The PDK used here is ASAP7 with modified .lib files: the timing, capacitance and power values were changed, while the .lef, .gds and wire RC files are unchanged. All results below are for the modified .lib, and differ from what the original PDK gives.

**config.mk**
```make
export PLATFORM = asap7
export DESIGN_NAME = mini_src_control_unit
export DESIGN_NICKNAME = d
export VERILOG_FILES = /design/src/rtl/cpu_ctrl_pkg.sv /design/src/rtl/ctrl_wait_counter.sv /design/src/rtl/mini_src_control_unit.sv
export SDC_FILE = /design/constraint.sdc
export NUM_CORES = 1
export LEC_CHECK = 0
export BUFFER_PORTS_ARGS = -buffer_cell BUFx2_ASAP7_75t_R
export CAP_MARGIN = 5
export CORE_UTILIZATION = 30
export CORNER = TC
export DETAILED_ROUTE_END_ITERATION = 7
export PLACE_DENSITY = 0.66
export RECOVER_POWER = 25
export REMOVE_ABC_BUFFERS = 1
export SLEW_MARGIN = 5
export SYNTH_ARGS = -nofsm -noshare
export SYNTH_HDL_FRONTEND = slang
export SYNTH_SLANG_ARGS = --single-unit
export TC_NLDM_LIB_FILES = /design/modified/asap7sc7p5t_AO_RVT_TT_nldm_211120.lib /design/modified/asap7sc7p5t_INVBUF_RVT_TT_nldm_220122.lib /design/modified/asap7sc7p5t_OA_RVT_TT_nldm_211120.lib /design/modified/asap7sc7p5t_SIMPLE_RVT_TT_nldm_211120.lib /design/modified/asap7sc7p5t_SEQ_RVT_TT_nldm_220123.lib
```
**constraint.sdc**
```tcl
# times in ps, capacitances in fF
create_clock -name Clock -period 620 [get_ports Clock]
set_clock_uncertainty 5 [all_clocks]
set_input_delay 62 -clock Clock [delete_from_list [all_inputs] [get_ports Clock]]
set_output_delay 62 -clock Clock [all_outputs]
set_load 1 [all_outputs]
```
**src/rtl/cpu_ctrl_pkg.sv**
```systemverilog
// Shared definitions for the single-bus CPU control sequencer.
// Contents: opcode values (IR[31:27]), control-step state encoding,
// ALU operation codes and small decode helpers used by the sequencer.
package cpu_ctrl_pkg;

    localparam logic [4:0] OP_LD   = 5'b00000;
    localparam logic [4:0] OP_LDI  = 5'b00001;
    localparam logic [4:0] OP_ST   = 5'b00010;
    localparam logic [4:0] OP_ADD  = 5'b00011;
    localparam logic [4:0] OP_SUB  = 5'b00100;
    localparam logic [4:0] OP_AND  = 5'b00101;
    localparam logic [4:0] OP_OR   = 5'b00110;
    localparam logic [4:0] OP_ROR  = 5'b00111;
    localparam logic [4:0] OP_ROL  = 5'b01000;
    localparam logic [4:0] OP_SHR  = 5'b01001;
    localparam logic [4:0] OP_SHRA = 5'b01010;
    localparam logic [4:0] OP_SHL  = 5'b01011;
    localparam logic [4:0] OP_ADDI = 5'b01100;
    localparam logic [4:0] OP_ANDI = 5'b01101;
    localparam logic [4:0] OP_ORI  = 5'b01110;
    localparam logic [4:0] OP_DIV  = 5'b01111;
    localparam logic [4:0] OP_MUL  = 5'b10000;
    localparam logic [4:0] OP_NEG  = 5'b10001;
    localparam logic [4:0] OP_NOT  = 5'b10010;
    localparam logic [4:0] OP_BR   = 5'b10011;
    localparam logic [4:0] OP_JR   = 5'b10100;
    localparam logic [4:0] OP_IN   = 5'b10110;
    localparam logic [4:0] OP_OUT  = 5'b10111;
    localparam logic [4:0] OP_MFHI = 5'b11000;
    localparam logic [4:0] OP_MFLO = 5'b11001;
    localparam logic [4:0] OP_NOP  = 5'b11010;
    localparam logic [4:0] OP_HALT = 5'b11011;

    // ALU operation codes driven on 'operation'.
    localparam logic [4:0] ALU_NONE = 5'b00000;
    localparam logic [4:0] ALU_ADD  = 5'b00011;
    localparam logic [4:0] ALU_AND  = 5'b00101;
    localparam logic [4:0] ALU_OR   = 5'b00110;

    typedef enum logic [3:0] {
        S_RST = 4'd0,
        T0    = 4'd1,
        T1    = 4'd2,
        T2    = 4'd3,
        T3    = 4'd4,
        T4    = 4'd5,
        T5    = 4'd6,
        T6    = 4'd7,
        T7    = 4'd8,
        HALT  = 4'd9
    } ctrl_state_t;

    // Three-register ALU instructions: Y <- Rb, Z <- Y op Rc, Ra <- Z.
    function automatic logic is_rtype(input logic [4:0] op);
        return (op >= OP_ADD) && (op <= OP_SHL);
    endfunction

    // Register-plus-constant instructions that write Z back into Ra.
    function automatic logic is_imm(input logic [4:0] op);
        return (op == OP_ADDI) || (op == OP_ANDI) || (op == OP_ORI) || (op == OP_LDI);
    endfunction

    // Steps that talk to memory and therefore stretch by the wait count.
    function automatic logic is_mem_step(input ctrl_state_t s, input logic [4:0] op);
        return (s == T1) || ((s == T6) && (op == OP_LD)) || ((s == T7) && (op == OP_ST));
    endfunction

endpackage

```
**src/rtl/ctrl_wait_counter.sv**
```systemverilog
// Loadable 4-bit down-counter used to stretch memory steps.
// Ports:
//   clk        in   clock
//   reset      in   synchronous active-high clear
//   load       in   load load_value (has priority over dec)
//   load_value in 4 value loaded on entry to a memory step
//   dec        in   decrement by one (ignored at zero)
//   zero       out  count is zero, the memory step may advance
module ctrl_wait_counter (
    input  logic       clk,
    input  logic       reset,
    input  logic       load,
    input  logic [3:0] load_value,
    input  logic       dec,
    output logic       zero
);

    logic [3:0] count;

    always_ff @(posedge clk) begin
        if (reset) begin
            count <= 4'd0;
        end else if (load) begin
            count <= load_value;
        end else if (dec && (count != 4'd0)) begin
            count <= count - 4'd1;
        end
    end

    assign zero = (count == 4'd0);

endmodule

```
**src/rtl/mini_src_control_unit.sv**
```systemverilog
// Hardwired control-step sequencer for the single-bus CPU datapath.
// Fetches (T0-T2), decodes IR[31:27] in T3 and walks the instruction's
// control steps, one step per clock. All strobes are decoded from the
// registered step, so they are stable for the whole step.
// Ports:
//   Clock, Reset          clock and synchronous active-high reset
//   IR[31:0]              instruction register contents
//   CON_out               branch condition flip-flop
//   Stop                  halt once the current instruction finishes
//   PCout..operation      datapath strobes and ALU op code
//   Run                   executing (not in reset step, not halted)
//   Illegal               one-cycle pulse on an undefined opcode
//   dbg_state             current control step encoding
module mini_src_control_unit
    import cpu_ctrl_pkg::*;
#(
    parameter int unsigned MEM_WAIT = 0
) (
    input  logic        Clock,
    input  logic        Reset,
    input  logic [31:0] IR,
    input  logic        CON_out,
    input  logic        Stop,
    output logic        PCout,
    output logic        PCin,
    output logic        IncPC,
    output logic        MARin,
    output logic        MDRin,
    output logic        MDRout,
    output logic        Read,
    output logic        Write,
    output logic        IRin,
    output logic        Yin,
    output logic        Zin,
    output logic        Zlowout,
    output logic        ZHighout,
    output logic        HIin,
    output logic        LOin,
    output logic        HIout,
    output logic        LOout,
    output logic        Cout,
    output logic        InPortout,
    output logic        OutPortin,
    output logic        CONin,
    output logic        BAout,
    output logic        GRA,
    output logic        GRB,
    output logic        GRC,
    output logic        Rin,
    output logic        Rout,
    output logic [4:0]  operation,
    output logic        Run,
    output logic        Illegal,
    output logic [3:0]  dbg_state
);

    localparam logic [3:0] WAIT_INIT = 4'(MEM_WAIT);

    ctrl_state_t state, next_state;
    logic        stop_seen;
    logic        stop_pending;
    logic        last_step;
    logic        wait_zero;
    logic        wait_load;
    logic        wait_dec;
    logic [4:0]  opcode;
    logic [4:0]  imm_op;
    logic        unused_ir;

    assign opcode    = IR[31:27];
    assign unused_ir = ^IR[26:0];
    assign dbg_state = state;
    assign Run       = (state != S_RST) && (state != HALT);

    // A Stop seen at any time during the instruction, including its final
    // step, diverts the final step into HALT.
    assign stop_pending = stop_seen | Stop;

    // Constant-add instructions use ADD except the two logical immediates.
    assign imm_op = (opcode == OP_ANDI) ? ALU_AND :
                    (opcode == OP_ORI)  ? ALU_OR  : ALU_ADD;

    // The counter is loaded only when a memory step is first entered, so a
    // step held in place keeps counting down instead of reloading.
    assign wait_load = (next_state != state) && is_mem_step(next_state, opcode);
    assign wait_dec  = is_mem_step(state, opcode) && !wait_zero;

    ctrl_wait_counter u_wait (
        .clk        (Clock),
        .reset      (Reset),
        .load       (wait_load),
        .load_value (WAIT_INIT),
        .dec        (wait_dec),
        .zero       (wait_zero)
    );

    always_ff @(posedge Clock) begin
        if (Reset) begin
            state     <= S_RST;
            stop_seen <= 1'b0;
        end else begin
            state <= next_state;
            if ((next_state == T0) || (next_state == HALT)) begin
                stop_seen <= 1'b0;
            end else if (Run && Stop) begin
                stop_seen <= 1'b1;
            end
        end
    end

    always_comb begin
        next_state = state;
        last_step  = 1'b0;
        PCout = 1'b0; PCin = 1'b0; IncPC = 1'b0;
        MARin = 1'b0; MDRin = 1'b0; MDRout = 1'b0; Read = 1'b0; Write = 1'b0;
        IRin = 1'b0; Yin = 1'b0; Zin = 1'b0; Zlowout = 1'b0; ZHighout = 1'b0;
        HIin = 1'b0; LOin = 1'b0; HIout = 1'b0; LOout = 1'b0;
        Cout = 1'b0; InPortout = 1'b0; OutPortin = 1'b0; CONin = 1'b0; BAout = 1'b0;
        GRA = 1'b0; GRB = 1'b0; GRC = 1'b0; Rin = 1'b0; Rout = 1'b0;
        operation = ALU_NONE;
        Illegal   = 1'b0;

        unique case (state)
            S_RST: next_state = T0;
            T0: begin
                PCout = 1'b1; MARin = 1'b1; IncPC = 1'b1; PCin = 1'b1;
                next_state = T1;
            end
            T1: begin
                Read = 1'b1; MDRin = 1'b1;
                if (wait_zero) next_state = T2;
            end
            T2: begin
                MDRout = 1'b1; IRin = 1'b1;
                next_state = T3;
            end
            T3: begin
                next_state = T4;
                if (is_rtype(opcode)) begin
                    GRB = 1'b1; Rout = 1'b1; Yin = 1'b1;
                end else if (is_imm(opcode) || (opcode == OP_LD) || (opcode == OP_ST)) begin
                    // Base register reads as zero through BAout for R0-relative forms.
                    GRB = 1'b1; Yin = 1'b1;
                    if ((opcode == OP_LDI) || (opcode == OP_LD) || (opcode == OP_ST)) BAout = 1'b1;
                    else Rout = 1'b1;
                end else begin
                    case (opcode)
                        OP_NEG, OP_NOT: begin
                            GRB = 1'b1; Rout = 1'b1; Zin = 1'b1; operation = opcode;
                        end
                        OP_MUL, OP_DIV: begin
                            GRA = 1'b1; Rout = 1'b1; Yin = 1'b1;
                        end
                        OP_BR: begin
                            GRA = 1'b1; Rout = 1'b1; CONin = 1'b1;
                        end
                        OP_MFHI: begin
                            HIout = 1'b1; GRA = 1'b1; Rin = 1'b1; last_step = 1'b1;
                        end
                        OP_MFLO: begin
                            LOout = 1'b1; GRA = 1'b1; Rin = 1'b1; last_step = 1'b1;
                        end
                        OP_IN: begin
                            InPortout = 1'b1; GRA = 1'b1; Rin = 1'b1; last_step = 1'b1;
                        end
                        OP_OUT: begin
                            GRA = 1'b1; Rout = 1'b1; OutPortin = 1'b1; last_step = 1'b1;
                        end
                        OP_JR: begin
                            GRA = 1'b1; Rout = 1'b1; PCin = 1'b1; last_step = 1'b1;
                        end
                        OP_NOP:  last_step = 1'b1;
                        OP_HALT: next_state = HALT;
                        default: begin
                            Illegal = 1'b1; last_step = 1'b1;
                        end
                    endcase
                end
            end
            T4: begin
                if (is_rtype(opcode)) begin
                    GRC = 1'b1; Rout = 1'b1; Zin = 1'b1; operation = opcode;
                    next_state = T5;
                end else if (is_imm(opcode) || (opcode == OP_LD) || (opcode == OP_ST)) begin
                    Cout = 1'b1; Zin = 1'b1; operation = imm_op;
                    next_state = T5;
                end else if ((opcode == OP_NEG) || (opcode == OP_NOT)) begin
                    Zlowout = 1'b1; GRA = 1'b1; Rin = 1'b1; last_step = 1'b1;
                end else if ((opcode == OP_MUL) || (opcode == OP_DIV)) begin
                    GRB = 1'b1; Rout = 1'b1; Zin = 1'b1; operation = opcode;
                    next_state = T5;
                end else if (opcode == OP_BR) begin
                    PCout = 1'b1; Yin = 1'b1;
                    next_state = T5;
                end else begin
                    last_step = 1'b1;
                end
            end
            T5: begin
                if (is_rtype(opcode) || is_imm(opcode)) begin
                    Zlowout = 1'b1; GRA = 1'b1; Rin = 1'b1; last_step = 1'b1;
                end else if ((opcode == OP_LD) || (opcode == OP_ST)) begin
                    Zlowout = 1'b1; MARin = 1'b1;
                    next_state = T6;
                end else if ((opcode == OP_MUL) || (opcode == OP_DIV)) begin
                    Zlowout = 1'b1; LOin = 1'b1;
                    next_state = T6;
                end else if (opcode == OP_BR) begin
                    Cout = 1'b1; Zin = 1'b1; operation = ALU_ADD;
                    next_state = T6;
                end else begin
                    last_step = 1'b1;
                end
            end
            T6: begin
                if (opcode == OP_LD) begin
                    Read = 1'b1; MDRin = 1'b1;
                    if (wait_zero) next_state = T7;
                end else if (opcode == OP_ST) begin
                    GRA = 1'b1; Rout = 1'b1; MDRin = 1'b1;
                    next_state = T7;
                end else if ((opcode == OP_MUL) || (opcode == OP_DIV)) begin
                    ZHighout = 1'b1; HIin = 1'b1; last_step = 1'b1;
                end else begin
                    // Branch target commit; an untaken branch idles here.
                    if ((opcode == OP_BR) && CON_out) begin
                        Zlowout = 1'b1; PCin = 1'b1;
                    end
                    last_step = 1'b1;
                end
            end
            T7: begin
                if (opcode == OP_LD) begin
                    MDRout = 1'b1; GRA = 1'b1; Rin = 1'b1; last_step = 1'b1;
                end else if (opcode == OP_ST) begin
                    Write = 1'b1;
                    if (wait_zero) last_step = 1'b1;
                end else begin
                    last_step = 1'b1;
                end
            end
            HALT: next_state = HALT;
            default: next_state = S_RST;
        endcase

        if (last_step) next_state = stop_pending ? HALT : T0;
    end

endmodule

```
**asap7_excerpts/config.mk**
```make
# From asap7/config.mk (excerpt)
# A value set with ?= is a default, which the design's own settings replace.
export DONT_USE_CELLS          = *x1p*_ASAP7* *xp*_ASAP7*
export DONT_USE_CELLS          += SDF* ICG*
export IO_PLACER_H             ?= M4
export IO_PLACER_V             ?= M5
export PLACE_DENSITY ?= 0.60
export MIN_ROUTING_LAYER       ?= M2
export MIN_CLK_ROUTING_LAYER   ?= M4
export MAX_ROUTING_LAYER       ?= M7
```
**asap7_excerpts/tech.lef**
```lef
# From asap7/lef/asap7_tech_1x_201209.lef (excerpt)
LAYER M1
  TYPE ROUTING ;
  DIRECTION VERTICAL ;
  PITCH 0.036 ;
  WIDTH 0.018 ;
END M1
LAYER M2
  TYPE ROUTING ;
  DIRECTION HORIZONTAL ;
  WIDTH 0.018 ;
  PITCH 0.045 0.036 ;
END M2
LAYER M3
  TYPE ROUTING ;
  DIRECTION VERTICAL ;
  PITCH 0.036 ;
  WIDTH 0.018 ;
END M3
LAYER M4
  TYPE ROUTING ;
  DIRECTION HORIZONTAL ;
  PITCH 0.048 ;
  WIDTH 0.024 ;
END M4
LAYER M5
  TYPE ROUTING ;
  DIRECTION VERTICAL ;
  PITCH 0.048 ;
  WIDTH 0.024 ;
END M5
LAYER M6
  TYPE ROUTING ;
  DIRECTION HORIZONTAL ;
  PITCH 0.064 ;
  WIDTH 0.032 ;
END M6
LAYER M7
  TYPE ROUTING ;
  DIRECTION VERTICAL ;
  PITCH 0.064 ;
  WIDTH 0.032 ;
  TYPE ROUTING ;
  DIRECTION VERTICAL ;
END M7
# From asap7/lef/asap7sc7p5t_28_R_1x_220121a.lef (excerpt)
SITE asap7sc7p5t
  CLASS CORE ;
  SIZE 0.054 BY 0.270 ;
END asap7sc7p5t
```
**asap7_excerpts/setRC.tcl**
```tcl
# From asap7/setRC.tcl (excerpt)
# kohm/um and fF/um, for estimates until the routed wires are extracted.
set_layer_rc -layer M2 -resistance 4.62311E-02 -capacitance 1.84542E-01
set_layer_rc -layer M3 -resistance 3.63251E-02 -capacitance 1.53955E-01
set_layer_rc -layer M4 -resistance 2.03083E-02 -capacitance 1.89434E-01
set_layer_rc -layer M5 -resistance 1.93005E-02 -capacitance 1.71593E-01
set_layer_rc -layer M6 -resistance 1.18619E-02 -capacitance 1.76146E-01
set_layer_rc -layer M7 -resistance 1.25311E-02 -capacitance 1.47030E-01
set_wire_rc -signal -resistance 3.23151E-02 -capacitance 1.73323E-01
set_wire_rc -clock -resistance 5.13971E-02 -capacitance 1.44549E-01
```
**asap7_excerpts/modified/cells.lib**
```liberty
/* modified .lib: these are not the original PDK's values */
/* An excerpt, not the whole library; the values are the modified ones that the flow read. Cells:
   for some kinds of gate, the type with the most instances after synthesis of run 1. It also covers
   part of the worst setup path after synthesis of run 1. Delay tables are given for some arcs of
   that path, cut to the rows and columns near its slews and loads. Of an arc's conditions, only
   those that set its delay on the path are kept. The other tables are samples, cut to their first
   index points. All files have the units and conditions of the first. Everything else is left out.
   */
/* /design/modified/asap7sc7p5t_AO_RVT_TT_nldm_211120.lib (modified) */
library (asap7sc7p5t_AO_RVT_TT_nldm_211120) {
  delay_model : table_lookup;
  capacitive_load_unit (1,ff);
  leakage_power_unit : "1pW";
  time_unit : "1ps";
  voltage_unit : "1V";
  nom_voltage : 0.7;
  lu_table_template (delay_template_7x7_x1) {
    variable_1 : input_net_transition;
    variable_2 : total_output_net_capacitance;
  }
  power_lut_template (power_template_7x7_x1) {
    variable_1 : input_transition_time;
    variable_2 : total_output_net_capacitance;
  }
  cell (AO21x1_ASAP7_75t_R) {
    area : 0.08748;
    leakage_power () {
      value : 75.2265;
    }
    pin (Y) {
      direction : output;
      function : "(A1 * A2) + (B)";
      internal_power () {
        related_pin : "B";
        when : "(!A1 * !A2)";
        rise_power (power_template_7x7_x1) {
          index_1 ("5, 10");
          index_2 ("0.72, 1.44, 2.88");
          values ( \
            "0.0667075, 0.0693832, 0.0715737", \
            "0.0639619, 0.0664864, 0.0687575" \
          );
        }
      }
    }
    pin (A1) {
      direction : input;
      capacitance : 0.533784;
    }
    pin (A2) {
      direction : input;
      capacitance : 0.547219;
    }
    pin (B) {
      direction : input;
      capacitance : 0.547908;
    }
  }
  cell (AO21x2_ASAP7_75t_R) {
    area : 0.10206;
    pin (Y) {
      direction : output;
      function : "(A1 * A2) + (B)";
      timing () {
        related_pin : "A2";
        timing_sense : positive_unate;
        timing_type : combinational;
        cell_fall (delay_template_7x7_x1) {
          index_1 ("10, 20");
          index_2 ("1.44, 2.88");
          values ( \
            "19.4659, 22.1737", \
            "21.842, 24.5401" \
          );
        }
      }
    }
    pin (A1) {
      direction : input;
      capacitance : 0.534085;
    }
    pin (A2) {
      direction : input;
      capacitance : 0.548928;
    }
    pin (B) {
      direction : input;
      capacitance : 0.549548;
    }
  }
}
/* /design/modified/asap7sc7p5t_INVBUF_RVT_TT_nldm_220122.lib (modified) */
library (asap7sc7p5t_INVBUF_RVT_TT_nldm_211120) {
  lu_table_template (delay_template_7x7_x1) {
    variable_1 : input_net_transition;
    variable_2 : total_output_net_capacitance;
  }
  cell (BUFx6f_ASAP7_75t_R) {
    area : 0.1458;
    leakage_power () {
      value : 311.047;
    }
    pin (Y) {
      direction : output;
      function : "A";
      timing () {
        related_pin : "A";
        timing_sense : positive_unate;
        timing_type : combinational;
        cell_fall (delay_template_7x7_x1) {
          index_1 ("5, 10, 20, 40, 80");
          index_2 ("2.88, 5.76");
          values ( \
            "18.2342, 20.8199", \
            "20.3387, 22.9266", \
            "24.4495, 27.0007", \
            "31.3648, 34.0426", \
            "40.9153, 43.8303" \
          );
        }
      }
    }
    pin (A) {
      direction : input;
      capacitance : 0.998382;
    }
  }
  cell (INVx1_ASAP7_75t_R) {
    area : 0.04374;
    leakage_power () {
      value : 63.4369;
    }
    pin (Y) {
      direction : output;
      function : "!A";
      timing () {
        related_pin : "A";
        timing_sense : negative_unate;
        timing_type : combinational;
        cell_rise (delay_template_7x7_x1) {
          index_1 ("5, 10, 20");
          index_2 ("0.72, 1.44");
          values ( \
            "7.39065, 10.5301", \
            "9.30832, 12.429", \
            "12.4047, 16.3374" \
          );
        }
      }
    }
    pin (A) {
      direction : input;
      capacitance : 0.663323;
    }
  }
}
/* /design/modified/asap7sc7p5t_OA_RVT_TT_nldm_211120.lib (modified) */
library (asap7sc7p5t_OA_RVT_TT_nldm_211120) {
  lu_table_template (delay_template_7x7_x1) {
    variable_1 : input_net_transition;
    variable_2 : total_output_net_capacitance;
  }
  cell (OA211x2_ASAP7_75t_R) {
    area : 0.11664;
    leakage_power () {
      value : 101.405;
    }
    pin (Y) {
      direction : output;
      function : "(A1 * B * C) + (A2 * B * C)";
      timing () {
        related_pin : "C";
        timing_sense : positive_unate;
        timing_type : combinational;
        when : "(A1 * A2 * B)";
        cell_fall (delay_template_7x7_x1) {
          index_1 ("10, 20");
          index_2 ("1.44, 2.88");
          values ( \
            "25.1211, 27.7722", \
            "27.3676, 30.0158" \
          );
        }
      }
    }
    pin (A1) {
      direction : input;
      capacitance : 0.42464;
    }
    pin (A2) {
      direction : input;
      capacitance : 0.44971;
    }
    pin (B) {
      direction : input;
      capacitance : 0.342616;
    }
    pin (C) {
      direction : input;
      capacitance : 0.351875;
    }
  }
}
/* /design/modified/asap7sc7p5t_SIMPLE_RVT_TT_nldm_211120.lib (modified) */
library (asap7sc7p5t_SIMPLE_RVT_TT_nldm_211120) {
  lu_table_template (delay_template_7x7_x1) {
    variable_1 : input_net_transition;
    variable_2 : total_output_net_capacitance;
  }
  power_lut_template (power_template_7x7_x1) {
    variable_1 : input_transition_time;
    variable_2 : total_output_net_capacitance;
  }
  cell (AND2x2_ASAP7_75t_R) {
    area : 0.08748;
    leakage_power () {
      value : 113.837;
    }
    pin (Y) {
      direction : output;
      function : "(A * B)";
      internal_power () {
        related_pin : "B";
        rise_power (power_template_7x7_x1) {
          index_1 ("5, 10");
          index_2 ("1.44, 2.88, 5.76");
          values ( \
            "0.138327, 0.144589, 0.151001", \
            "0.135655, 0.141848, 0.148408" \
          );
        }
      }
    }
    pin (A) {
      direction : input;
      capacitance : 0.502659;
    }
    pin (B) {
      direction : input;
      capacitance : 0.547375;
    }
  }
  cell (AND4x2_ASAP7_75t_R) {
    area : 0.11664;
    pin (Y) {
      direction : output;
      function : "(A * B * C * D)";
      timing () {
        related_pin : "A";
        timing_sense : positive_unate;
        timing_type : combinational;
        cell_fall (delay_template_7x7_x1) {
          index_1 ("10, 20, 40");
          index_2 ("2.88, 5.76, 11.52");
          values ( \
            "17.6678, 21.9079, 29.8215", \
            "20.5866, 24.7827, 32.7001", \
            "25.5591, 29.9086, 37.866" \
          );
        }
      }
    }
    pin (A) {
      direction : input;
      capacitance : 0.617866;
    }
    pin (B) {
      direction : input;
      capacitance : 0.573201;
    }
    pin (C) {
      direction : input;
      capacitance : 0.57063;
    }
    pin (D) {
      direction : input;
      capacitance : 0.588449;
    }
  }
  cell (NAND2x1_ASAP7_75t_R) {
    area : 0.08748;
    leakage_power () {
      value : 73.9008;
    }
    pin (Y) {
      direction : output;
      function : "(!A) + (!B)";
      timing () {
        related_pin : "A";
        timing_sense : negative_unate;
        timing_type : combinational;
        cell_rise (delay_template_7x7_x1) {
          index_1 ("5, 10, 20");
          index_2 ("0.72, 1.44, 2.88");
          values ( \
            "10.1696, 13.0745, 18.7403", \
            "11.8506, 14.8509, 20.4979", \
            "15.4357, 18.3794, 24.0963" \
          );
        }
      }
    }
    pin (A) {
      direction : input;
      capacitance : 0.742637;
    }
    pin (B) {
      direction : input;
      capacitance : 0.742748;
    }
  }
  cell (NOR2x1_ASAP7_75t_R) {
    area : 0.08748;
    leakage_power () {
      value : 92.731;
    }
    pin (Y) {
      direction : output;
      function : "(!A * !B)";
      timing () {
        related_pin : "A";
        timing_sense : negative_unate;
        timing_type : combinational;
        cell_rise (delay_template_7x7_x1) {
          index_1 ("5, 10, 20");
          index_2 ("0.72, 1.44, 2.88");
          values ( \
            "6.64724, 8.65669, 12.6153", \
            "7.72415, 9.74946, 13.7287", \
            "9.43397, 11.6876, 15.6882" \
          );
        }
      }
    }
    pin (A) {
      direction : input;
      capacitance : 1.08147;
    }
    pin (B) {
      direction : input;
      capacitance : 1.09855;
    }
  }
  cell (OR3x1_ASAP7_75t_R) {
    area : 0.08748;
    leakage_power () {
      value : 84.9564;
    }
    pin (Y) {
      direction : output;
      function : "(A) + (B) + (C)";
    }
    pin (A) {
      direction : input;
      capacitance : 0.621084;
    }
    pin (B) {
      direction : input;
      capacitance : 0.580715;
    }
    pin (C) {
      direction : input;
      capacitance : 0.581015;
    }
  }
  cell (OR4x1_ASAP7_75t_R) {
    area : 0.10206;
    pin (Y) {
      direction : output;
      function : "(A) + (B) + (C) + (D)";
      timing () {
        related_pin : "C";
        timing_sense : positive_unate;
        timing_type : combinational;
        cell_fall (delay_template_7x7_x1) {
          index_1 ("10, 20");
          index_2 ("0.72, 1.44, 2.88, 5.76");
          values ( \
            "41.0945, 45.613, 52.9466, 65.1951", \
            "43.3385, 47.8739, 55.1875, 67.4477" \
          );
        }
      }
    }
    pin (A) {
      direction : input;
      capacitance : 0.625984;
    }
    pin (B) {
      direction : input;
      capacitance : 0.579448;
    }
    pin (C) {
      direction : input;
      capacitance : 0.575166;
    }
    pin (D) {
      direction : input;
      capacitance : 0.595594;
    }
  }
  cell (XNOR2x2_ASAP7_75t_R) {
    area : 0.16038;
    leakage_power () {
      value : 158.48;
    }
    pin (Y) {
      direction : output;
      function : "(A * B) + (!A * !B)";
      timing () {
        related_pin : "A";
        timing_sense : positive_unate;
        timing_type : combinational;
        when : "B";
        cell_rise (delay_template_7x7_x1) {
          index_1 ("5, 10, 20");
          index_2 ("1.44, 2.88, 5.76");
          values ( \
            "14.3002, 16.7136, 20.8581", \
            "15.0542, 17.4673, 21.6126", \
            "16.5223, 18.9274, 23.0573" \
          );
        }
      }
    }
    pin (A) {
      direction : input;
      capacitance : 0.710038;
    }
    pin (B) {
      direction : input;
      capacitance : 0.686454;
    }
  }
}
/* /design/modified/asap7sc7p5t_SEQ_RVT_TT_nldm_220123.lib (modified) */
library (asap7sc7p5t_SEQ_RVT_TT_nldm_220123) {
  lu_table_template (delay_template_7x7) {
    variable_1 : input_net_transition;
    variable_2 : total_output_net_capacitance;
  }
  power_lut_template (passive_power_template_7x1) {
    variable_1 : input_transition_time;
  }
  cell (DFFHQNx1_ASAP7_75t_R) {
    area : 0.2916;
    leakage_power () {
      value : 218.25;
    }
    pin (QN) {
      direction : output;
      function : "IQN";
      timing () {
        related_pin : "CLK";
        timing_sense : non_unate;
        timing_type : rising_edge;
        cell_fall (delay_template_7x7) {
          index_1 ("5, 10, 20");
          index_2 ("1.44, 2.88");
          values ( \
            "61.7675, 71.9128", \
            "63.8871, 74.0334", \
            "67.8801, 78.0242" \
          );
        }
      }
    }
    pin (CLK) {
      direction : input;
      capacitance : 0.356052;
      internal_power () {
        when : "(!D * !QN)";
        fall_power (passive_power_template_7x1) {
          index_1 ("5, 10, 20");
          values ( \
            "0.677128, 0.673078, 0.666117" \
          );
        }
      }
    }
    pin (D) {
      direction : input;
      capacitance : 0.419117;
    }
    ff (IQN,IQNN) {
      clocked_on : "CLK";
      next_state : "!D";
    }
  }
}
```
(results with the modified .lib)
### Use of the excerpt's cells after synthesis of run 1

Cells by type:

| library cell | count | total area (µm²) |
|---|---|---|
| AO21x1 | 20 | 1.750 |
| AND2x2 | 17 | 1.487 |
| OA211x2 | 11 | 1.283 |
| OR3x1 | 11 | 0.962 |
| INVx1 | 11 | 0.481 |
| DFFHQNx1 | 9 | 2.624 |
| NOR2x1 | 8 | 0.700 |
| BUFx6f | 7 | 1.021 |
| NAND2x1 | 7 | 0.612 |
| OR4x1 | 5 | 0.510 |
| XNOR2x2 | 3 | 0.481 |
| AND4x2 | 1 | 0.117 |
| AO21x2 | 1 | 0.102 |
| types not in the excerpt (26) | 95 | 10.191 |
| all cells | 206 | 22.322 |

### Slew, load and delay along the worst setup path after synthesis of run 1

OpenSTA, ideal clock, no wires.

| start of the path | value |
|---|---|
| kind | flip-flop to flip-flop |
| clock arrival at the launching flip-flop | 0.0 ps |

Arc by arc:

| library cell | arc | transitions | input slew (ps) | load (fF) | cell delay (ps) | arrival at the output (ps) |
|---|---|---|---|---|---|---|
| DFFHQNx1 | CLK->QN | rise->fall | 0.0 | 2.83 | 69.4 | 69.4 |
| BUFx6f | A->Y | fall->fall | 42.3 | 5.35 | 34.2 | 103.7 |
| OR4x1 | C->Y | fall->fall | 13.8 | 1.57 | 47.1 | 150.8 |
| OR3x1 | A->Y | fall->fall | 22.3 | 0.62 | 33.0 | 183.9 |
| AND4x2 | A->Y | fall->fall | 12.6 | 2.99 | 18.6 | 202.4 |
| OR4x1 | C->Y | fall->fall | 11.8 | 0.55 | 40.4 | 242.9 |
| AO21x2 | A2->Y | fall->fall | 14.2 | 2.03 | 21.6 | 264.4 |
| OA211x2 | C->Y | fall->fall | 10.4 | 1.00 | 24.4 | 288.8 |
| BUFx6f | A->Y | fall->fall | 9.1 | 0.42 | 17.8 | 306.6 |

| at the end point | value |
|---|---|
| arrival | 306.6 ps |
| data required time | 608.9 ps |
| path slack | 302.3 ps |

(results with the modified .lib)
==> metrics.txt, run 1 <==
# TYPE chip_impl_metric gauge
chip_impl_info{name="run_status",value="finished clean"} 1
chip_impl_metric{name="per_cell_via_count_in_the_routed_design",unit=""} 7.283
chip_impl_metric{name="timing.max_slew.rel_slack",unit=""} 0.6046
chip_impl_metric{name="post-cts-setup-buffers",unit=""} 0
chip_impl_info{name="unrepaired_setup_endpoints_after_global_routing",value="no"} 1
chip_impl_metric{name="core_region_area",unit="um^2"} 71.86
chip_impl_info{name="synthTopCellsByCount",value="AO21x1_ASAP7_75t_R (20), AND2x2_ASAP7_75t_R (17), AND3x1_ASAP7_75t_R (16), AND4x1_ASAP7_75t_R (14)"} 1
chip_impl_metric{name="route.detailed.wl_per_inst",unit="um"} 1.966
chip_impl_info{name="synthMostInstantiatedCell",value="AO21x1_ASAP7_75t_R"} 1
chip_impl_metric{name="wire_length_of_the_first_global_routing_pass",unit="um"} 900
chip_impl_metric{name="io_buffers",unit=""} 46
chip_impl_metric{name="critPathRequiredTime",unit="ps"} 553
chip_impl_metric{name="fillerInstances",unit=""} 375
chip_impl_metric{name="dr.first_iter.drc_count",unit=""} 38
chip_impl_metric{name="drv_cap",unit=""} 0
chip_impl_metric{name="place_hpwl",unit="um"} 450.6
chip_impl_metric{name="clk_slew_on_worst_s_h_paths",unit="ps"} 17
chip_impl_metric{name="num_vias",unit=""} 2163
chip_impl_info{name="synthDominantAreaCellType",value="DFFHQNx1_ASAP7_75t_R"} 1
chip_impl_metric{name="design.portCount",unit=""} 74
chip_impl_metric{name="total_leakage_power",unit="nW"} 19.38
chip_impl_info{name="worstSetupPathType",value="reg2out"} 1
chip_impl_info{name="cp-end-kind",value="output pin"} 1
chip_impl_metric{name="cts.repair.resized",unit=""} 0
chip_impl_metric{name="syn-mean-instance-area",unit="um^2"} 0.1084
chip_impl_info{name="synth_flop_type",value="DFFHQNx1_ASAP7_75t_R"} 1
chip_impl_metric{name="groute.usage.overall",unit=""} 0.06104
chip_impl_metric{name="areaGrowthSynthToFinish",unit="%"} 14.17
chip_impl_metric{name="timing.final.max_slew_violations",unit=""} 0
chip_impl_metric{name="grt_start_max_net_pins",unit=""} 17
chip_impl_metric{name="htree_num_levels",unit=""} 1
chip_impl_info{name="synth_top_cells_by_area",value="DFFHQNx1_ASAP7_75t_R (12%), AO21x1_ASAP7_75t_R (7.8%), AND2x2_ASAP7_75t_R (6.7%), AND4x1_ASAP7_75t_R (6.4%), AND3x1_ASAP7_75t_R (6.3%)"} 1
chip_impl_metric{name="detailroute.wirelength.m3",unit="um"} 272
chip_impl_metric{name="maxClockFrequency",unit="MHz"} 2326
chip_impl_metric{name="nets",unit=""} 272
chip_impl_metric{name="pwr_density_cell",unit="nW/um^2"} 3211
chip_impl_metric{name="holdBufCountCts",unit=""} 0
chip_impl_metric{name="tritoncts.num_buffers",unit=""} 3
chip_impl_metric{name="synthCells",unit=""} 206
chip_impl_metric{name="post-route-drc-count",unit=""} 0
chip_impl_metric{name="final.setup.tns",unit="ps"} 0
chip_impl_metric{name="length_of_routed_wiring_on_m2",unit="um"} 207
chip_impl_info{name="tritoncts",value="built"} 1
chip_impl_metric{name="synth_top_cell_area_share",unit=""} 0.1176
chip_impl_metric{name="die_w",unit="um"} 10.63
chip_impl_metric{name="routabilityCongestion",unit=""} 0.6194
chip_impl_metric{name="total_non_filler_cell_area_in_the_finished_layout",unit="um^2"} 25.49
chip_impl_metric{name="synth.lib_cells_used.distinct",unit=""} 39
chip_impl_metric{name="drt_wl_total",unit="um"} 584
chip_impl_metric{name="post_synth_instance_area",unit="um^2"} 22.32
chip_impl_metric{name="min_period",unit="ps"} 429.9
chip_impl_metric{name="setup_violations",unit=""} 0
chip_impl_metric{name="async_flop_share",unit=""} 0
chip_impl_info{name="clock-root-buffer",value="BUFx2_ASAP7_75t_R"} 1
chip_impl_metric{name="die_height",unit="um"} 10.63
chip_impl_metric{name="initial_utilization",unit=""} 0.3106
chip_impl_metric{name="antenna_diode_count",unit=""} 0
chip_impl_metric{name="worstSkewPairLatency",unit="ps"} 42
chip_impl_metric{name="grt_pass1_vias",unit=""} 1910
chip_impl_metric{name="clock-sinks",unit=""} 9
chip_impl_metric{name="drt_first_pass_iters",unit=""} 4
chip_impl_metric{name="vdd_drop_max",unit="uV"} 902.3
chip_impl_metric{name="rows",unit=""} 31
chip_impl_metric{name="die_area",unit="um^2"} 112.9
chip_impl_info{name="routed.top_layer",value="M5"} 1
chip_impl_metric{name="layout-drive-gt1-share",unit=""} 0.4511
chip_impl_metric{name="final_clock_period_utilization_by_the_worst_path",unit=""} 0.6933
chip_impl_metric{name="worst-path-max-fanout",unit=""} 12
chip_impl_metric{name="placed_area",unit="um^2"} 25.28
chip_impl_metric{name="residual_antenna_violating_net_count_after_detailed_routing",unit=""} 0
chip_impl_metric{name="yosys_warnings",unit=""} 1
chip_impl_metric{name="finalHoldWorstSlack",unit="ps"} 25.33
chip_impl_info{name="startpoint_type",value="register"} 1
chip_impl_metric{name="cts_buffer_depth",unit=""} 2
chip_impl_metric{name="timing_worst_slew_pin_value",unit="ps"} 126.5
chip_impl_metric{name="globalRoute.totalOverflow",unit=""} 0
chip_impl_metric{name="m4_wire_length",unit="um"} 77
chip_impl_metric{name="synth-seq-cells",unit=""} 9
chip_impl_metric{name="synth_seq_area_share",unit=""} 0.1176
chip_impl_metric{name="hold_violations",unit=""} 0
chip_impl_metric{name="cp_data_arrival_time",unit="ps"} 363
chip_impl_info{name="worst_hold_path_type",value="in2reg"} 1
==> cell families (layout without fill, tap and decap cells) <==
kind of cell | count (synthesis) | in the layout | synth area share
simple gates | 98 | 98 | 0.4206
buf+inv | 37 | 66 | 0.1346
compound gates | 57 | 57 | 0.2913
xor+xnor | 5 | 5 | 0.03592
flops | 9 | 9 | 0.1176
==> metrics by stage <==
| step | utilization | instances | power (mW) | setup WS (ps) |
|---|---|---|---|---|
| floorplan | - | 185 | 0.05894 | 284.6 |
| global placement | 0.3518 | 293 | 0.07251 | 251.5 |
| finish | 0.3546 | 297 | 0.08184 | 190.1 |
| CTS | 0.3559 | 297 | 0.08252 | 209.6 |
| detailed placement | 0.3518 | 293 | 0.07246 | 251.9 |
| global route | 0.3546 | 297 | 0.08498 | 175.8 |
==> where the power goes <==
group / internal, mW / switching, mW / leakage [nW]
logic: 0.0190 / 0.0240 / 17.3
clock network: 0.00563 / 0.00477 / 0.207
registers: 0.0238 / 0.00455 / 1.89
==> state kept, by name (all words and copies together) (netlist names) <==
signal,count
dbg_state,4
u_wait.count,4
stop_seen,1
==> metal layers <==
metal	vias up	track usage
M1	813	-
M2	1136	0.1354
M3	184	0.1189
M4	30	0.02612
M5	0	0.01586
M6	0	0
M7	-	0
==> final cells by class <==
class,instances,area (um^2),share of cell area
Clock buffer,4,0.2916,0.01144
Inverter,16,0.7144,0.02803
Multi-Input combinational cell,160,16.69,0.6550
Sequential cell,9,2.624,0.1030
Tap cell,62,1.808,0.07094
Timing Repair Buffer,46,3.353,0.1316
==> placed cells by master (no fill, tap or decap), types with 2 or more instances in the layout <==
| master | n |
|---|---|
| DFFHQNx1_ASAP7_75t_R | 9 |
| AOI211x1_ASAP7_75t_R | 3 |
| NOR2x1_ASAP7_75t_R | 8 |
| AND4x1_ASAP7_75t_R | 14 |
| NOR3x1_ASAP7_75t_R | 3 |
| OA21x2_ASAP7_75t_R | 6 |
| OR2x2_ASAP7_75t_R | 7 |
| AND5x1_ASAP7_75t_R | 2 |
| AO32x1_ASAP7_75t_R | 3 |
| AND3x1_ASAP7_75t_R | 16 |
| OAI21x1_ASAP7_75t_R | 3 |
| AND3x2_ASAP7_75t_R | 3 |
| AND2x2_ASAP7_75t_R | 17 |
| OR5x1_ASAP7_75t_R | 2 |
| XNOR2x2_ASAP7_75t_R | 3 |
| INVx1_ASAP7_75t_R | 15 |
| OR4x1_ASAP7_75t_R | 5 |
| OA211x2_ASAP7_75t_R | 11 |
| AOI21x1_ASAP7_75t_R | 3 |
| BUFx2_ASAP7_75t_R | 50 |
| AO221x1_ASAP7_75t_R | 2 |
| NAND2x1_ASAP7_75t_R | 7 |
| OR3x1_ASAP7_75t_R | 11 |
| AO21x1_ASAP7_75t_R | 20 |
| XOR2x2_ASAP7_75t_R | 2 |
==> worst max-delay path, stage by stage, from the launching register on <==
cell and delay (ps):
DFFHQNx1_ASAP7_75t_R 102, INVx1_ASAP7_75t_R 58, AND4x1_ASAP7_75t_R 59, AND2x2_ASAP7_75t_R 34, AND3x1_ASAP7_75t_R 26, AND2x2_ASAP7_75t_R 18, BUFx2_ASAP7_75t_R 20
==> final timing paths <==
check               start              end  slack [ps]  cells past startpoint
max          dbg_state[2]        InPortout         190                      6
max reg2reg  dbg_state[2]  u_wait.count[2]         234                      7
min                 Reset     dbg_state[0]          25                      2
min reg2reg     stop_seen     dbg_state[3]          68                      2
No activity file was read; power rests on OpenSTA's default activity.
==> run 2: changes to the inputs <==
PLACE_DENSITY = 0.68   (was 0.66)
clock period = 355 ps   (was 620 ps; I/O delays follow)
(results with the modified .lib)
==> run 2 against run 1 <==
  * Clock power increased to 2.6 times the previous value
  * Via count hardly changed
  * Sequential share of layout area is 0.44 points lower
  * Largest power group unchanged
  * Flip-flop and latch count unchanged
  * Critical path type unchanged
  * Register-to-register slack lost 220 ps
  * First-iteration DRC count increased by 32%
  * Count of clock-buffer cells in the layout did not move
  * Non-clock buffer count increased by 12
  * Wire length down 3.1%
  * Largest cell class unchanged
  * Critical path depth up 1
==> metrics.txt, run 2 (same netlist as run 1, synthesis figures left out) <==
# TYPE chip_impl_metric gauge
chip_impl_metric{name="timing.max_slew.rel_slack",unit=""} 0.7708
chip_impl_metric{name="core_region_area",unit="um^2"} 71.86
chip_impl_info{name="tritoncts",value="built"} 1
chip_impl_metric{name="length_of_routed_wiring_on_m2",unit="um"} 206
chip_impl_metric{name="setup_violations",unit=""} 0
chip_impl_metric{name="vdd_drop_max",unit="uV"} 1959
chip_impl_metric{name="wire_length_of_the_first_global_routing_pass",unit="um"} 893
chip_impl_metric{name="drv_cap",unit=""} 0
chip_impl_metric{name="dr.first_iter.drc_count",unit=""} 50
chip_impl_metric{name="rows",unit=""} 31
chip_impl_metric{name="globalRoute.totalOverflow",unit=""} 0
chip_impl_info{name="unrepaired_setup_endpoints_after_global_routing",value="no"} 1
chip_impl_metric{name="areaGrowthSynthToFinish",unit="%"} 19.99
chip_impl_metric{name="total_power_draw",unit="uW"} 156.6
chip_impl_metric{name="maxClockFrequency",unit="MHz"} 2915
chip_impl_metric{name="worstSkewPairLatency",unit="ps"} 44
chip_impl_info{name="most_common_cell_after_layout_fill_and_taps_aside",value="BUFx2_ASAP7_75t_R"} 1
chip_impl_metric{name="die_height",unit="um"} 10.63
chip_impl_metric{name="num_vias",unit=""} 2161
chip_impl_metric{name="cts_buffer_depth",unit=""} 2
chip_impl_metric{name="min_period",unit="ps"} 343.1
chip_impl_metric{name="fillerInstances",unit=""} 385
chip_impl_info{name="worstSetupPathType",value="reg2out"} 1
chip_impl_metric{name="m4_wire_length",unit="um"} 56
chip_impl_metric{name="initial_utilization",unit=""} 0.3106
chip_impl_metric{name="worst-path-max-fanout",unit=""} 5
chip_impl_metric{name="timing.final.max_slew_violations",unit=""} 0
chip_impl_info{name="run_status",value="finished clean"} 1
chip_impl_metric{name="total_leakage_power",unit="nW"} 21.35
chip_impl_metric{name="clock-sinks",unit=""} 9
chip_impl_metric{name="cp_data_arrival_time",unit="ps"} 303
chip_impl_metric{name="design.portCount",unit=""} 74
chip_impl_info{name="worstHoldStart",value="Reset"} 1
chip_impl_metric{name="drt_first_pass_iters",unit=""} 3
chip_impl_metric{name="layout-drive-gt1-share",unit=""} 0.5061
chip_impl_info{name="startpoint_type",value="register"} 1
chip_impl_metric{name="route.detailed.wl_per_inst",unit="um"} 1.832
chip_impl_metric{name="final.setup.tns",unit="ps"} 0
chip_impl_metric{name="post-route-drc-count",unit=""} 0
chip_impl_info{name="worst_r2r_startpoint",value="dbg_state[2]"} 1
chip_impl_metric{name="die_w",unit="um"} 10.63
chip_impl_info{name="cp-end-kind",value="output pin"} 1
chip_impl_info{name="clock-root-buffer",value="BUFx2_ASAP7_75t_R"} 1
chip_impl_metric{name="timing_worst_slew_pin_value",unit="ps"} 73.35
chip_impl_metric{name="routabilityCongestion",unit=""} 0.5641
chip_impl_info{name="worst_hold_path_type",value="in2reg"} 1
chip_impl_metric{name="final_clock_period_utilization_by_the_worst_path",unit=""} 0.9665
chip_impl_info{name="crit_start",value="dbg_state[2]"} 1
chip_impl_metric{name="tritoncts.num_buffers",unit=""} 3
chip_impl_metric{name="antenna_diode_count",unit=""} 0
chip_impl_metric{name="finalHoldWorstSlack",unit="ps"} 9.129
chip_impl_info{name="layout_common_cells",value="BUFx2_ASAP7_75t_R (53), AO21x1_ASAP7_75t_R (20), AND2x2_ASAP7_75t_R (17), AND3x1_ASAP7_75t_R (16), AND4x1_ASAP7_75t_R (13)"} 1
chip_impl_metric{name="drt_wl_total",unit="um"} 566
chip_impl_metric{name="critPathRequiredTime",unit="ps"} 315
chip_impl_metric{name="hold_violations",unit=""} 0
chip_impl_metric{name="groute.usage.overall",unit=""} 0.05987
chip_impl_metric{name="per_cell_via_count_in_the_routed_design",unit=""} 6.994
chip_impl_metric{name="place_hpwl",unit="um"} 453.5
chip_impl_metric{name="grt_start_max_net_pins",unit=""} 17
chip_impl_metric{name="die_area",unit="um^2"} 112.9
chip_impl_metric{name="detailroute.wirelength.m3",unit="um"} 290
chip_impl_metric{name="residual_antenna_violating_net_count_after_detailed_routing",unit=""} 0
chip_impl_metric{name="io_buffers",unit=""} 46
chip_impl_metric{name="htree_num_levels",unit=""} 1
chip_impl_metric{name="pwr_density_cell",unit="nW/um^2"} 5848
chip_impl_metric{name="clk_slew_on_worst_s_h_paths",unit="ps"} 20
chip_impl_metric{name="nets",unit=""} 284
chip_impl_metric{name="grt_pass1_vias",unit=""} 1919
-- run 2: cell types whose count changed in the layout (fill, tap and decap cells not counted), sizes merged --
cell / delta
BUF: +12
-- run 2: through the flow --
step,util,setup WS [ps],area (um^2),cells
final,0.3727,11.90,26.78,309
after global routing,0.3727,1.356,26.78,309
after CTS,0.3696,3.026,26.56,307
after detailed placement,0.3628,36.33,26.07,302
after global placement,0.3628,39.87,26.07,302
after floorplan,-,19.64,20.12,185
-- run 2: worst paths after layout --
path,to,slack [ps],cells after the start
max reg2reg,u_wait.count[3],17,8
max,GRA,12,7
min,dbg_state[0],9,3
min reg2reg,dbg_state[3],70,2
-- run 2: layout make-up --
class	count	area [um^2]	share of cell area
Sequential cell	9	2.639	0.09853
Multi-Input combinational cell	160	16.77	0.6260
Tap cell	62	1.808	0.06750
Inverter	16	0.8019	0.02994
Clock buffer	4	0.4228	0.01579
Timing Repair Buffer	58	4.345	0.1622
-- run 2: what timing repair did --
action | 4_1_cts | 5_1_grt
hold buffers | 1 | 0
endpoints found under the hold margin | 1 | 0
gates resized for setup | 0 | 3
setup buffers | 0 | 2
setup endpoints to repair | 0 | 8
-- run 2: metal layers --
| metal | part of all wire | track usage |
|---|---|---|
| M2 | 0.36 | 0.1368 |
| M7 | 0 | 0 |
| M5 | 0.023 | 0.006795 |
| M3 | 0.51 | 0.1244 |
| M6 | 0 | 0 |
| M4 | 0.099 | 0.01923 |
-- run 2: report_power, final --
part | internal, mW | switching [mW]
registers | 0.0416 | 0.00269
logic | 0.0376 | 0.0478
clock network | 0.0177 | 0.00929
-- run 2: worst max-delay path, cell delays in order, from the launching register on --
cell and delay (ps):
DFFHQNx1_ASAP7_75t_R 77, BUFx2_ASAP7_75t_R 36, AND4x1_ASAP7_75t_R 18, BUFx3_ASAP7_75t_R 26, AO32x1_ASAP7_75t_R 28, OR3x1_ASAP7_75t_R 33, AO21x1_ASAP7_75t_R 17, BUFx2_ASAP7_75t_R 21
==> run 3: changes to the inputs <==
PLACE_DENSITY = unset   (was 0.68)
PLACE_DENSITY_LB_ADDON = 0.2   (was unset)
SYNTH_HIERARCHICAL = 1   (was unset)
SYNTH_MINIMUM_KEEP_SIZE = 0   (was unset)
(results with the modified .lib)
==> run 3 against run 2 <==
  * The flow now finishes with violations (negative setup slack)
  * Flip-flop and latch count unchanged
  * Worst hold slack got worse by 2.9 ps
  * Wire length increased by 29%
  * Power increased to 2.8 times the previous value
  * Sequential power increased by 55%
  * Combinational power increased to 4.1 times the previous value
  * Critical path depth increased by 4
  * Utilization increased by 8.6 points
  * Synthesized cell count increased by 16%
  * Sequential share of layout area decreased by 2.7 points
  * Largest power group unchanged
==> metrics.txt, run 3 <==
# TYPE chip_impl_metric gauge
chip_impl_metric{name="globalRoute.totalOverflow",unit=""} 0
chip_impl_metric{name="die_height",unit="um"} 11.05
chip_impl_metric{name="drv_cap",unit=""} 0
chip_impl_metric{name="die_area",unit="um^2"} 122.1
chip_impl_info{name="worstPathCellList",value="BUFx3 -> AND4x1 -> AND3x1 -> OR4x1 -> BUFx3 -> OR3x1 -> XNOR2x2 -> AOI22x1 -> INVx2 -> AND3x1 -> AO32x1"} 1
chip_impl_metric{name="per_cell_via_count_in_the_routed_design",unit=""} 6.406
chip_impl_metric{name="placement.setup.worst_slack",unit="ps"} -49.96
chip_impl_metric{name="finalHoldWorstSlack",unit="ps"} 6.210
chip_impl_info{name="worstSetupPathType",value="reg2reg"} 1
chip_impl_metric{name="holdBufCountCts",unit=""} 0
chip_impl_info{name="critPathTopFamily",value="simple AND/OR/NAND/NOR gates"} 1
chip_impl_info{name="worst_r2r_startpoint",value="dbg_state[0]"} 1
chip_impl_metric{name="syn-mean-instance-area",unit="um^2"} 0.1029
chip_impl_metric{name="synthCells",unit=""} 239
chip_impl_metric{name="rows",unit=""} 33
chip_impl_metric{name="clock-sinks",unit=""} 9
chip_impl_metric{name="clk_slew_on_worst_s_h_paths",unit="ps"} 19
chip_impl_metric{name="cp.buffers_inverters",unit=""} 3
chip_impl_metric{name="worst-path-stages",unit=""} 11
chip_impl_metric{name="post_synth_instance_area",unit="um^2"} 24.58
chip_impl_metric{name="critPathRequiredTime",unit="ps"} 382
chip_impl_metric{name="setup_violations",unit=""} 16
chip_impl_metric{name="timing.max_slew.rel_slack",unit=""} 0.7918
chip_impl_metric{name="synth.lib_cells_used.distinct",unit=""} 33
chip_impl_metric{name="fillerInstances",unit=""} 459
chip_impl_metric{name="length_of_routed_wiring_on_m2",unit="um"} 311
chip_impl_metric{name="htree_num_levels",unit=""} 1
chip_impl_info{name="slowest_stage",value="DFFHQNx1_ASAP7_75t_R"} 1
chip_impl_metric{name="placedCellCount",unit=""} 405
chip_impl_metric{name="routabilityCongestion",unit=""} 0.5623
chip_impl_metric{name="hold_violations",unit=""} 0
chip_impl_metric{name="p_seq_frac",unit=""} 0.158
chip_impl_info{name="unrepaired_setup_endpoints_after_global_routing",value="yes"} 1
chip_impl_metric{name="detailroute.wirelength.m3",unit="um"} 347
chip_impl_info{name="cp-end-kind",value="register"} 1
chip_impl_info{name="run_status",value="complete, but fails checks"} 1
chip_impl_metric{name="power.switching_fraction",unit=""} 0.4135
chip_impl_metric{name="final-instance-count-excl-fill",unit=""} 421
chip_impl_metric{name="antenna_diode_count",unit=""} 0
chip_impl_metric{name="ff_to_ff_setup_slack",unit="ps"} -31
chip_impl_metric{name="slowest_delay",unit="ps"} 86
chip_impl_metric{name="p_int",unit="uW"} 255.1
chip_impl_info{name="tritoncts",value="built"} 1
chip_impl_info{name="most_common_cell_after_layout_fill_and_taps_aside",value="BUFx3_ASAP7_75t_R"} 1
chip_impl_metric{name="timing.final.max_slew_violations",unit=""} 0
chip_impl_metric{name="synth-seq-cells",unit=""} 9
chip_impl_info{name="synthTopCellsByCount",value="AO21x1_ASAP7_75t_R (25), BUFx2_ASAP7_75t_R (25), AND3x1_ASAP7_75t_R (24), AND2x2_ASAP7_75t_R (17), INVx1_ASAP7_75t_R (16)"} 1
chip_impl_metric{name="die_w",unit="um"} 11.05
chip_impl_metric{name="yosys_warnings",unit=""} 33
chip_impl_metric{name="seq_area",unit="um^2"} 2.624
chip_impl_info{name="worst_hold_path_type",value="in2reg"} 1
chip_impl_metric{name="final.setup.tns",unit="ps"} -300.1
chip_impl_metric{name="final_clock_period_utilization_by_the_worst_path",unit=""} 1.088
chip_impl_metric{name="io_buffers",unit=""} 46
chip_impl_metric{name="total_leakage_power",unit="nW"} 33.80
chip_impl_metric{name="place_hpwl",unit="um"} 604.4
chip_impl_metric{name="min_period",unit="ps"} 386.1
chip_impl_metric{name="initial_utilization",unit=""} 0.3059
chip_impl_metric{name="grt_use_m2",unit=""} 0.1786
chip_impl_metric{name="residual_antenna_violating_net_count_after_detailed_routing",unit=""} 0
chip_impl_metric{name="grt_pass1_vias",unit=""} 2490
chip_impl_metric{name="route.detailed.wl_per_inst",unit="um"} 1.734
chip_impl_metric{name="layout-drive-gt1-share",unit=""} 0.5465
chip_impl_info{name="setup.worst_path.end",value="u_wait/count[3]"} 1
chip_impl_metric{name="setup_ws",unit="ps"} -31.11
chip_impl_metric{name="timing_worst_slew_pin_value",unit="ps"} 66.62
chip_impl_metric{name="drt_wl_total",unit="um"} 730
chip_impl_metric{name="worst-path-max-fanout",unit=""} 6
chip_impl_info{name="synth_flop_type",value="DFFHQNx1_ASAP7_75t_R"} 1
chip_impl_metric{name="synth_top_cell_area_share",unit=""} 0.1068
chip_impl_metric{name="cp_data_arrival_time",unit="ps"} 413
chip_impl_metric{name="areaGrowthSynthToFinish",unit="%"} 49.94
chip_impl_metric{name="drt_first_pass_iters",unit=""} 2
chip_impl_metric{name="worst-r2r-cell-count",unit=""} 11
chip_impl_metric{name="pwr_density_cell",unit="nW/um^2"} 11800
chip_impl_metric{name="multi_input_area",unit="um^2"} 18.74
chip_impl_metric{name="async_flop_share",unit=""} 0
chip_impl_metric{name="nets",unit=""} 392
chip_impl_metric{name="combinationalPowerShare",unit=""} 0.799
chip_impl_metric{name="post-route-drc-count",unit=""} 0
chip_impl_metric{name="m4_usage",unit=""} 0.01905
chip_impl_metric{name="maxClockFrequency",unit="MHz"} 2590
chip_impl_info{name="failing_checks",value="negative setup slack"} 1
chip_impl_info{name="crit_start",value="dbg_state[0]"} 1
chip_impl_metric{name="wire_length_of_the_first_global_routing_pass",unit="um"} 1166
chip_impl_metric{name="dr.first_iter.drc_count",unit=""} 38
chip_impl_metric{name="tritoncts.num_buffers",unit=""} 3
chip_impl_info{name="synthDominantAreaCellType",value="DFFHQNx1_ASAP7_75t_R"} 1
chip_impl_metric{name="num_vias",unit=""} 2697
chip_impl_metric{name="total_non_filler_cell_area_in_the_finished_layout",unit="um^2"} 36.86
chip_impl_metric{name="pwr-share-clk",unit=""} 0.043
chip_impl_info{name="layout_common_cells",value="BUFx3_ASAP7_75t_R (89), BUFx2_ASAP7_75t_R (42), AO21x1_ASAP7_75t_R (25), AND3x1_ASAP7_75t_R (23), AND2x2_ASAP7_75t_R (17)"} 1
chip_impl_metric{name="switchingPower",unit="uW"} 179.9
chip_impl_info{name="startpoint_type",value="register"} 1
chip_impl_metric{name="vdd_drop_max",unit="uV"} 4098
chip_impl_metric{name="groute.usage.overall",unit=""} 0.07236
chip_impl_metric{name="core_region_area",unit="um^2"} 80.35
chip_impl_metric{name="m4_wire_length",unit="um"} 52
chip_impl_metric{name="grt_start_max_net_pins",unit=""} 14
chip_impl_metric{name="cts_buffer_depth",unit=""} 2
chip_impl_metric{name="placed_area",unit="um^2"} 34.88
chip_impl_metric{name="worstSkewPairLatency",unit="ps"} 43
chip_impl_info{name="regToRegEndpoint",value="u_wait/count[3]"} 1
chip_impl_info{name="synth_top_cells_by_area",value="DFFHQNx1_ASAP7_75t_R (11%), AO21x1_ASAP7_75t_R (8.9%), AND3x1_ASAP7_75t_R (8.5%), BUFx2_ASAP7_75t_R (7.4%), AND2x2_ASAP7_75t_R (6.0%)"} 1
chip_impl_metric{name="synth_seq_area_share",unit=""} 0.1068
chip_impl_info{name="clock-root-buffer",value="BUFx2_ASAP7_75t_R"} 1
chip_impl_metric{name="gr_util_m3",unit=""} 0.1398
chip_impl_info{name="gr-max-usage-layer",value="M2"} 1
chip_impl_metric{name="design.portCount",unit=""} 74
run 3: worst min path at each step:
stage | start | cells after the start | end | slack (ps)
finish | Reset | 2 | dbg_state[0] | 6
global route | Reset | 2 | dbg_state[0] | 6
detailed placement | Reset | 2 | dbg_state[1] | 56
floorplan | Reset | 1 | dbg_state[3] | 23
CTS | Reset | 2 | dbg_state[0] | 6
global placement | Reset | 2 | dbg_state[1] | 55
run 3: layer usage:
| metal | vias to the layer above | part of all wire |
|---|---|---|
| M1 | 1086 | - |
| M2 | 1427 | 0.43 |
| M3 | 148 | 0.48 |
| M4 | 36 | 0.071 |
| M5 | 0 | 0.026 |
| M6 | 0 | 0 |
| M7 | - | 0 |
run 3: cell type report:
type | instances | share of cell area
multi-input cells | 183 | 0.5083
repair buffers | 139 | 0.3362
flip-flops and latches | 9 | 0.07120
well taps | 66 | 0.05222
inverters | 16 | 0.01938
clock buffers | 4 | 0.007911
tie cells | 4 | 0.004747
run 3: per-stage QoR:
stage / utilization / power [mW]
6_report: 0.4587 / 0.4350
5_1_grt: 0.4587 / 0.4529
4_1_cts: 0.4549 / 0.4307
3_5_place_dp: 0.4340 / 0.3918
3_3_place_gp: 0.4340 / 0.3926
2_1_floorplan: - / 0.2493
run 3: power by group through the flow:
stage / logic (mW) / registers [mW] / clock network [mW]
after floorplan: 0.169 / 0.0799 / 0
after global routing: 0.364 / 0.0696 / 0.0195
after CTS: 0.343 / 0.0689 / 0.0186
final: 0.348 / 0.0688 / 0.0186
after detailed placement: 0.321 / 0.0710 / 0
after global placement: 0.321 / 0.0712 / 0
run 3: repair_timing:
item                                   CTS  global route
setup endpoints to repair               16            19
resized for setup                       15             4
pin swaps                                6             3
endpoints found under the hold margin    0             0
setup buffers                           10             2
run 3: cell families (layout without fill, tap and decap cells):
family,Yosys count,in the layout,share of synthesized area
AO/OA/AOI/OAI,62,62,0.2800
XOR/XNOR,1,1,0.006524
buffers and inverters,46,159,0.1323
flip-flops,9,9,0.1068
other,1,4,0.001779
AND/OR/NAND/NOR,120,120,0.4727
